### config.mk
export PLATFORM = asap7
export DESIGN_NAME = seq_alu
export DESIGN_NICKNAME = d
export VERILOG_FILES = /design/src/rtl/seq_alu.sv
export SDC_FILE = /design/constraint.sdc
export NUM_CORES = 1
export LEC_CHECK = 0
export BUFFER_PORTS_ARGS = -buffer_cell BUFx3_ASAP7_75t_R
export CORE_ASPECT_RATIO = 1.2
export CORE_UTILIZATION = 38
export CORNER = BC
export CTS_CLUSTER_SIZE = 25
export DETAILED_ROUTE_END_ITERATION = 6
export GPL_ROUTABILITY_DRIVEN = 0
export SETUP_SLACK_MARGIN = 5.0
export SYNTH_ARGS = -nofsm -noshare
export SYNTH_HDL_FRONTEND = slang
export SYNTH_SLANG_ARGS = --single-unit
### constraint.sdc
# times in ps, capacitances in fF
create_clock -name clk -period 380 [get_ports clk]
set_input_delay 38 -clock clk [delete_from_list [all_inputs] [get_ports clk]]
set_output_delay 38 -clock clk [all_outputs]
set_load 2 [all_outputs]
### src/rtl/seq_alu.sv
// Sequential ALU with valid/ready handshake: 1-cycle ops, shift-add MUL, registered result/flags {C,V,N,Z}.
// Define SEQ_ALU_MUL_EN to build the multi-cycle multiplier; otherwise op 111 completes at once as illegal.
module seq_alu #(
    parameter int WIDTH = 8
) (
    input  logic             clk,
    input  logic             reset,
    input  logic             in_valid,
    output logic             in_ready,
    input  logic [2:0]       op,
    input  logic [WIDTH-1:0] operand1,
    input  logic [WIDTH-1:0] operand2,
    output logic             out_valid,
    input  logic             out_ready,
    output logic [WIDTH-1:0] result,
    output logic [3:0]       flags
);

    localparam int SHW = $clog2(WIDTH);

    typedef enum logic [1:0] {IDLE, EXEC, DONE} state_t;

    state_t           state_q;
    logic [WIDTH-1:0] result_q;
    logic [3:0]       flags_q;
    logic             out_valid_q;
    logic [WIDTH+1:0] alu_res_w;

`ifdef SEQ_ALU_MUL_EN
    localparam int            CW       = $clog2(WIDTH + 1);
    localparam logic [CW-1:0] CNT_LAST = CW'(WIDTH);

    logic [2*WIDTH-1:0] acc_q;
    logic [2*WIDTH-1:0] mcand_q;
    logic [WIDTH-1:0]   mplier_q;
    logic [CW-1:0]      cnt_q;
`endif

    // Returns {C, V, result}; op 111 lands in the default arm as the illegal encoding.
    function automatic logic [WIDTH+1:0] alu_op(input logic [2:0] opc,
                                                input logic [WIDTH-1:0] a,
                                                input logic [WIDTH-1:0] b);
        logic [WIDTH:0]   ext;
        logic [WIDTH-1:0] r;
        logic             c;
        logic             v;
        logic [SHW-1:0]   amt;
        ext = '0;
        r   = '0;
        c   = 1'b0;
        v   = 1'b0;
        amt = b[SHW-1:0];
        case (opc)
            3'b000: begin
                ext = {1'b0, a} + {1'b0, b};
                r   = ext[WIDTH-1:0];
                c   = ext[WIDTH];
                v   = (a[WIDTH-1] == b[WIDTH-1]) && (r[WIDTH-1] != a[WIDTH-1]);
            end
            3'b001: begin
                ext = {1'b0, a} - {1'b0, b};
                r   = ext[WIDTH-1:0];
                c   = ext[WIDTH];
                v   = (a[WIDTH-1] != b[WIDTH-1]) && (r[WIDTH-1] != a[WIDTH-1]);
            end
            3'b010: r = a & b;
            3'b011: r = a | b;
            3'b100: r = a ^ b;
            3'b101: begin
                // Extra guard bit catches the last bit shifted out.
                ext = {1'b0, a} << amt;
                r   = ext[WIDTH-1:0];
                c   = ext[WIDTH];
            end
            3'b110: begin
                ext = {a, 1'b0} >> amt;
                r   = ext[WIDTH:1];
                c   = ext[0];
            end
            default: v = 1'b1;
        endcase
        return {c, v, r};
    endfunction

    function automatic logic [3:0] pack_flags(input logic c, input logic v,
                                              input logic [WIDTH-1:0] r);
        return {c, v, r[WIDTH-1], (r == '0)};
    endfunction

    assign alu_res_w = alu_op(op, operand1, operand2);

    always_ff @(posedge clk or negedge reset) begin
        if (!reset) begin
            state_q     <= IDLE;
            result_q    <= '0;
            flags_q     <= '0;
            out_valid_q <= 1'b0;
`ifdef SEQ_ALU_MUL_EN
            acc_q       <= '0;
            mcand_q     <= '0;
            mplier_q    <= '0;
            cnt_q       <= '0;
`endif
        end else begin
            case (state_q)
                IDLE: begin
                    if (in_valid) begin
`ifdef SEQ_ALU_MUL_EN
                        if (op == 3'b111) begin
                            acc_q    <= '0;
                            mcand_q  <= {{WIDTH{1'b0}}, operand1};
                            mplier_q <= operand2;
                            cnt_q    <= '0;
                            state_q  <= EXEC;
                        end else
`endif
                        begin
                            result_q    <= alu_res_w[WIDTH-1:0];
                            flags_q     <= pack_flags(alu_res_w[WIDTH+1], alu_res_w[WIDTH],
                                                      alu_res_w[WIDTH-1:0]);
                            out_valid_q <= 1'b1;
                            state_q     <= DONE;
                        end
                    end
                end
                EXEC: begin
`ifdef SEQ_ALU_MUL_EN
                    // WIDTH accumulate steps, then one extra cycle to publish the product.
                    if (cnt_q == CNT_LAST) begin
                        result_q    <= acc_q[WIDTH-1:0];
                        flags_q     <= pack_flags(1'b0, |acc_q[2*WIDTH-1:WIDTH], acc_q[WIDTH-1:0]);
                        out_valid_q <= 1'b1;
                        state_q     <= DONE;
                    end else begin
                        if (mplier_q[0]) begin
                            acc_q <= acc_q + mcand_q;
                        end
                        mcand_q  <= mcand_q << 1;
                        mplier_q <= mplier_q >> 1;
                        cnt_q    <= cnt_q + CW'(1);
                    end
`else
                    state_q <= IDLE;
`endif
                end
                DONE: begin
                    if (out_ready) begin
                        out_valid_q <= 1'b0;
                        state_q     <= IDLE;
                    end
                end
                default: state_q <= IDLE;
            endcase
        end
    end

    assign in_ready  = (state_q == IDLE);
    assign out_valid = out_valid_q;
    assign result    = result_q;
    assign flags     = flags_q;

endmodule

==> results of run 1 <==
registers in the layout, indices dropped and copies added (netlist names):
| signal | flops |
|---|---|
| flags | 4 |
| out_valid | 1 |
| result | 7 |
critical path: stages:
cell	delay, ps
BUFx3	25
FAx1	29
INVx1	16
FAx1	48
INVx1	8
AO22x1	21
NAND2x1	8
AND4x1	27
AND3x1	20
AND4x2	25
AO32x2	20
worst max-delay path by stage:
| stage | slack, ps | start | end | depth (start not counted) |
|---|---|---|---|---|
| final | 111 | operand2[1] | flags[0] | 11 |
| after global routing | 108 | operand1[0] | flags[0] | 12 |
| after CTS | 114 | operand2[1] | flags[0] | 11 |
| after detailed placement | 77 | operand1[0] | flags[0] | 12 |
| after global placement | 80 | operand2[1] | flags[0] | 11 |
| after floorplan | 88 | operand2[0] | flags[0] | 12 |
cell type report:
class / instances / area (um2) / share of cell area [%]
multi-input combinational: 236 / 27.99 / 68.33
sequential: 12 / 4.549 / 11.10
timing repair buffer: 38 / 3.310 / 8.078
tap: 80 / 2.333 / 5.694
inverter: 42 / 1.954 / 4.769
tie: 12 / 0.5249 / 1.281
clock buffer: 3 / 0.3062 / 0.7473
power groups by stage:
stage	clock network [W]	logic (W)	registers [W]
2_1_floorplan	0	0.000152	0.0000677
3_3_place_gp	0	0.000187	0.0000679
3_5_place_dp	0	0.000187	0.0000682
4_1_cts	0.0000328	0.000187	0.0000672
5_1_grt	0.0000342	0.000195	0.0000679
6_report	0.0000326	0.000187	0.0000671
cell usage in the layout, fill, tap and decap left out, drive strengths merged, types with 5 or more instances in the layout:
cell type   n
OR2         5
AO221       8
MAJ        14
NOR2        7
OA211      22
AND3        7
AO21       15
AND4       10
NAND2      33
INV        42
XOR2        5
XNOR2      12
AND2       12
DFFASRHQN  12
AOI22       5
OR4         6
BUF        41
OA31        5
TIEHI      12
OA21       17
OAI21       7
AOI21       6
OR3        12
logic make-up (layout without fill, tap and decap cells):
kind of cell | Yosys count | in the layout | synth area share (%)
buffers and inverters | 70 | 83 | 13.37
XOR/XNOR | 17 | 17 | 7.364
AO/OA/AOI/OAI | 106 | 106 | 36.32
adder cells (fa/ha/maj) | 17 | 17 | 6.512
other | 1 | 12 | 0.1163
flip-flops | 12 | 12 | 12.09
AND/OR/NAND/NOR | 96 | 96 | 24.22
layer usage:
layer | up-vias | wire (um) | track usage, %
M1 | 1171 | - | -
M7 | - | 0 | 0
M4 | 25 | 74 | 0.9564
M2 | 1678 | 318 | 16.44
M3 | 192 | 469 | 16.77
M6 | 0 | 0 | 0
M5 | 0 | 24 | 1.464
through the flow:
step / total power, W / hold WS (ps) / cell area [um2]
CTS: 0.0002875 / 10.47 / 40.97
floorplan: 0.0002198 / 21.10 / 38.10
finish: 0.0002863 / 9.867 / 40.97
global placement: 0.0002544 / 38.71 / 40.59
detailed placement: 0.0002552 / 39.23 / 40.59
global route: 0.0002971 / 11.34 / 40.97
repair_timing:
action / CTS / global route
endpoints found under the hold margin: 12 / 0
hold buffers: 1 / 0
gates resized for setup: 0 / 0
==> summary.txt, run 1 <==
Status
  – Status: completed

Final layout
  – Antenna fix cells: 0
  – Area Overhead vs Synth: 8.916%
  – Final nets: 371
  – Final cell count without fillers: 423
  – Layout cell share with drive strength beyond 1: 44.02%
  – Fill count: 536
  – Fin util: 42.07%

Global routing
  – Total GRT Usage: 7.434%
  – First-pass GRT wire length: 1.378 mm
  – Number of global-route vias before repair: 2748
  – Largest net degree at the start of global routing: 38
  – GRT overflow: 0

Routing
  – Drt via density: 7.248
  – Drt total wl: 886 um
  – DRC: 0
  – 1st-iter DRT viols: 54
  – Final ANT Viol Nets: 0
  – Avg WL per Cell: 2.095 um
  – DRT Pass-1 Iters: 4
  – Vias after detailed routing: 3066

Timing
  – Fin crit share: 70.74%
  – Setup TNS: 0 ps
  – Unrepaired setup endpoints after global routing: false
  – Worst slew pin tran: 90.59 ps
  – Final setup vio count: 0
  – Setup slack after layout: 111.2 ps
  – Slew Limit Headroom: 71.69%
  – Final min period: 268.8 ps
  – Clock Skews: 0.7087 ps
  – Final Max Tran Viols: 0
  – Fmax: 3720 MHz
  – Final Hold Fails: 0

Synthesis
  – FFs w/ async S/R, synth: 100.0%
  – Top_reg_cell synth: DFFASRHQNx1
  – Yosys reg bits: 12
  – Netlist cell types: 49
  – Synth top cells by count: INVx1, NAND2x1, OA211x2
  – Ranking of synthesized cells by area: DFFASRHQNx1, NAND2x1, OA211x2, MAJx2, OA21x2
  – Cells after Synth: 319
  – Post-synth top area share: 12.09%
  – Synth Warn #: 1
  – Avg Inst Size Synth: 0.1179 um2
  – Synth area leader: DFFASRHQNx1
  – Most common cell in the synthesized netlist: INVx1
  – Sequential share of the synthesized area: 12.09%
  – Synthesized cell area: 37.62 um2

Place
  – Placed cells: 419
  – Pre-CTS setup slack: 77.11 ps
  – Port bufs: 36
  – Hpwl dp: 722.8 um

Setup path
  – Worst reg2reg path depth: 6
  – Reg-to-reg endpoint: flags[0]
  – Arr. time, crit path: 290 ps
  – Critical path launch point type: input port
  – Critical path endpoint category: flip-flop
  – Worst r2r src: out_valid
  – R2r setup slk: 171 ps
  – Worst-path fanout max: 20
  – Critical Path RT: 402 ps
  – WS Path Type: input port to flip-flop

Power
  – Power Density: 6988 nW/um2
  – Seq pwr share: 23.4%
  – Combinational share of power: 65.2%
  – Clk network pwr share: 11.4%
  – Max IR drop VDD: 2.173 mV
  – Switching part of the total: 39.87%
  – LEAKAGE: 24.17 nW
  – Pint: 0.0001721 W
  – Psw: 0.0001141 W

Min path
  – Min-delay worst type: input port to asynchronous set/reset pin

Clock tree
  – Root Buffer: BUFx4
  – Reg clk slew, reported paths: 11 ps
  – Setup Buffers After CTS: 0
  – CTS Buf Count: 3
  – Clk sinks: 12
  – Clk buf depth: 2
  – H-tree Lvls: 1
  – CTS tree: done
  – Clk Latency, worst-skew pair: 35 ps

Floorplanning
  – CORE AREA: 97.39 um2
  – Die area: 142.9 um2
  – Die Wd: 11.08 um
  – IO Pins: 37
  – # rows: 40
  – Die Y: 12.90 um
  – Initial Utilization: 38.62%

Job
  – Max-cap violations: 0
Power figures use the tool's default switching activity.
==> inputs of run 2 (changes only) <==
- clock period: 380 -> 240 ps (I/O delays scaled with it)
==> summary.txt, run 2 (synthesis results as in run 1) <==
Timing
  – Clock Skews: 0.7458 ps (+0.03711 ps)
  – Final min period: 228.6 ps
  – Setup slack after layout: 11.41 ps (-99.79 ps)
  – Final setup vio count: 0 (unchanged)
  – Final Max Tran Viols: 0 (unchanged)
  – WHS: 1.582 ps (-8.285 ps)
  – Worst slew pin tran: 79.82 ps (-10.77 ps)
  – Fmax: 4375 MHz
  – Fin crit share: 95.25%
  – Final Hold Fails: 0 (unchanged)
  – Unrepaired setup endpoints after global routing: false
  – Slew Limit Headroom: 75.05% (+3.4 points)
  – Setup TNS: 0 ps (unchanged)

Final layout
  – Antenna fix cells: 0 (unchanged)
  – Final nets: 408 (+10%)
  – Largest register FFs: 7 (unchanged)
  – Fill count: 554 (+3.4%)
  – Final cell count without fillers: 461 (+9.0%)
  – Layout cell share with drive strength beyond 1: 49.61% (+5.6 points)
  – Final instance area: 44.48 um2 (+8.6%)
  – Most frequent cells in the layout: BUFx3, INVx1, NAND2x1, OA211x2, OA21x2
  – Area Overhead vs Synth: 18.26%
  – Leading cell type in the layout, fill and taps excluded: BUFx3

Job
  – Max-cap violations: 0 (unchanged)

Power
  – LEAKAGE: 27.06 nW (+12%)
  – Max IR drop VDD: 3.997 mV (+84%)
  – Power Density: 11290 nW/um2 (+62%)

Routing
  – Final ANT Viol Nets: 0 (unchanged)
  – Vias after detailed routing: 3208 (+4.6%)
  – 1st-iter DRT viols: 90 (+67%)
  – DRT M2 WL: 314 um (-1.3%)
  – Drt total wl: 913 um (+3.0%)
  – M3 WL: 476 um (+1.5%)
  – Avg WL per Cell: 1.980 um (-5.4%)
  – Drt via density: 6.959 (-4.0%)
  – DRC: 0 (unchanged)
  – DRT Pass-1 Iters: 4 (unchanged)
  – WL M4: 83 um (+12%)

Setup path
  – WS Path Type: input port to flip-flop
  – Critical path endpoint category: flip-flop
  – Critical Path RT: 262 ps (-139 ps)
  – Critical path launch point type: input port
  – Worst-path fanout max: 3 (-85%)
  – Worst reg2reg path depth: 6 (unchanged)
  – Arr. time, crit path: 251 ps (-40 ps)

Clock tree
  – H-tree Lvls: 1 (unchanged)
  – Clk buf depth: 2 (unchanged)
  – Clk sinks: 12 (unchanged)
  – Clk Latency, worst-skew pair: 36 ps (about the same)
  – Post-CTS sizing: 0 (unchanged)
  – CTS tree: done
  – Root Buffer: BUFx4
  – CTS Buf Count: 3 (unchanged)
  – Reg clk slew, reported paths: 12 ps (about the same)

Floorplanning
  – Die area: 142.9 um2 (unchanged)
  – IO Pins: 37 (unchanged)
  – # rows: 40 (unchanged)
  – Die Wd: 11.08 um (unchanged)
  – CORE AREA: 97.39 um2 (unchanged)
  – Initial Utilization: 38.62% (unchanged)
  – Die Y: 12.90 um (unchanged)

Global routing
  – Total GRT Usage: 7.844% (+0.41 points)
  – M4 Resource Use GR: 1.575% (+0.62 points)
  – M2 Use GR: 16.45% (about the same)
  – Grt M3 use: 17.35% (+0.58 points)
  – GRT overflow: 0 (unchanged)
  – Largest net degree at the start of global routing: 21 (-45%)
  – First-pass GRT wire length: 1.460 mm (+6.0%)
  – Grt peak-use layer: M3
  – Number of global-route vias before repair: 3057 (+11%)

Min path
  – Hold Path Depth: 3
  – Min-delay worst type: input port to flip-flop

Place
  – Placed cells: 455 (+8.6%)
  – Hpwl dp: 771.5 um (+6.7%)
  – Cell Area, Placed: 43.86 um2 (+8.0%)
  – Pre-CTS setup slack: -25.49 ps (-102.6 ps)
  – Port bufs: 36 (unchanged)

Status
  – Status: completed
[run 2: cell types whose count changed in the layout (fill, tap and decap cells not counted)]
| cell | delta |
|---|---|
| BUFx8 | +1 |
| AND2x2 | -1 |
| AND2x4 | +1 |
| BUFx6f | +1 |
| BUFx3 | +35 |
| BUFx2 | +1 |
[run 2: final cells by class]
type | count | area, um2 | share of cell area [%]
clock buffers | 4 | 0.4811 | 1.082
multi-input cells | 236 | 28.05 | 63.06
flip-flops and latches | 12 | 4.549 | 10.23
inverters | 42 | 1.954 | 4.392
tie cells | 12 | 0.5249 | 1.180
repair buffers | 75 | 6.590 | 14.81
well taps | 80 | 2.333 | 5.244
[run 2: timing repair]
action | CTS | global route
hold endpoints to repair | 12 | 0
endpoints found under the setup margin | 0 | 0
hold buffers | 2 | 0
setup buffers | 0 | 0
[run 2: worst paths after layout]
| path | startpoint | end | slack, ps |
|---|---|---|---|
| min in group asynchronous | reset | result[1] | 11 |
| max in group asynchronous | reset | flags[2] | 219 |
| hold reg to reg | flags[3] | flags[3] | 39 |
| hold / removal | out_ready | out_valid | 2 |
| setup reg to reg | out_valid | flags[0] | 34 |
| setup / recovery | operand2[0] | flags[0] | 11 |
[run 2: metrics by stage]
step | utilization [%] | power (W)
after floorplan | - | 0.0003508
after global placement | 45.03 | 0.0004307
after detailed placement | 45.03 | 0.0004322
after CTS | 45.67 | 0.0005054
after global routing | 45.67 | 0.0005214
final | 45.67 | 0.0005024
[run 2: power by group]
group          switching (W)  internal (W)
sequential        0.00000976     0.0000962
clock              0.0000244     0.0000483
combinational       0.000154      0.000170
total               0.000188      0.000314
[run 2: per-layer routing]
| layer | part of all wire, % | vias up |
|---|---|---|
| M1 | - | 1245 |
| M5 | 4.3 | 0 |
| M3 | 52 | 185 |
| M4 | 9.1 | 36 |
| M2 | 34 | 1742 |
| M7 | 0 | - |
| M6 | 0 | 0 |
[run 2: worst max-delay path, stage by stage]
cell,delay [ps]
BUFx3,11
AND2x4,15
FAx1,15
INVx1,15
FAx1,45
INVx1,7
AO22x1,20
NAND2x1,8
AND4x1,26
AND3x1,19
AND4x2,23
AO32x2,20
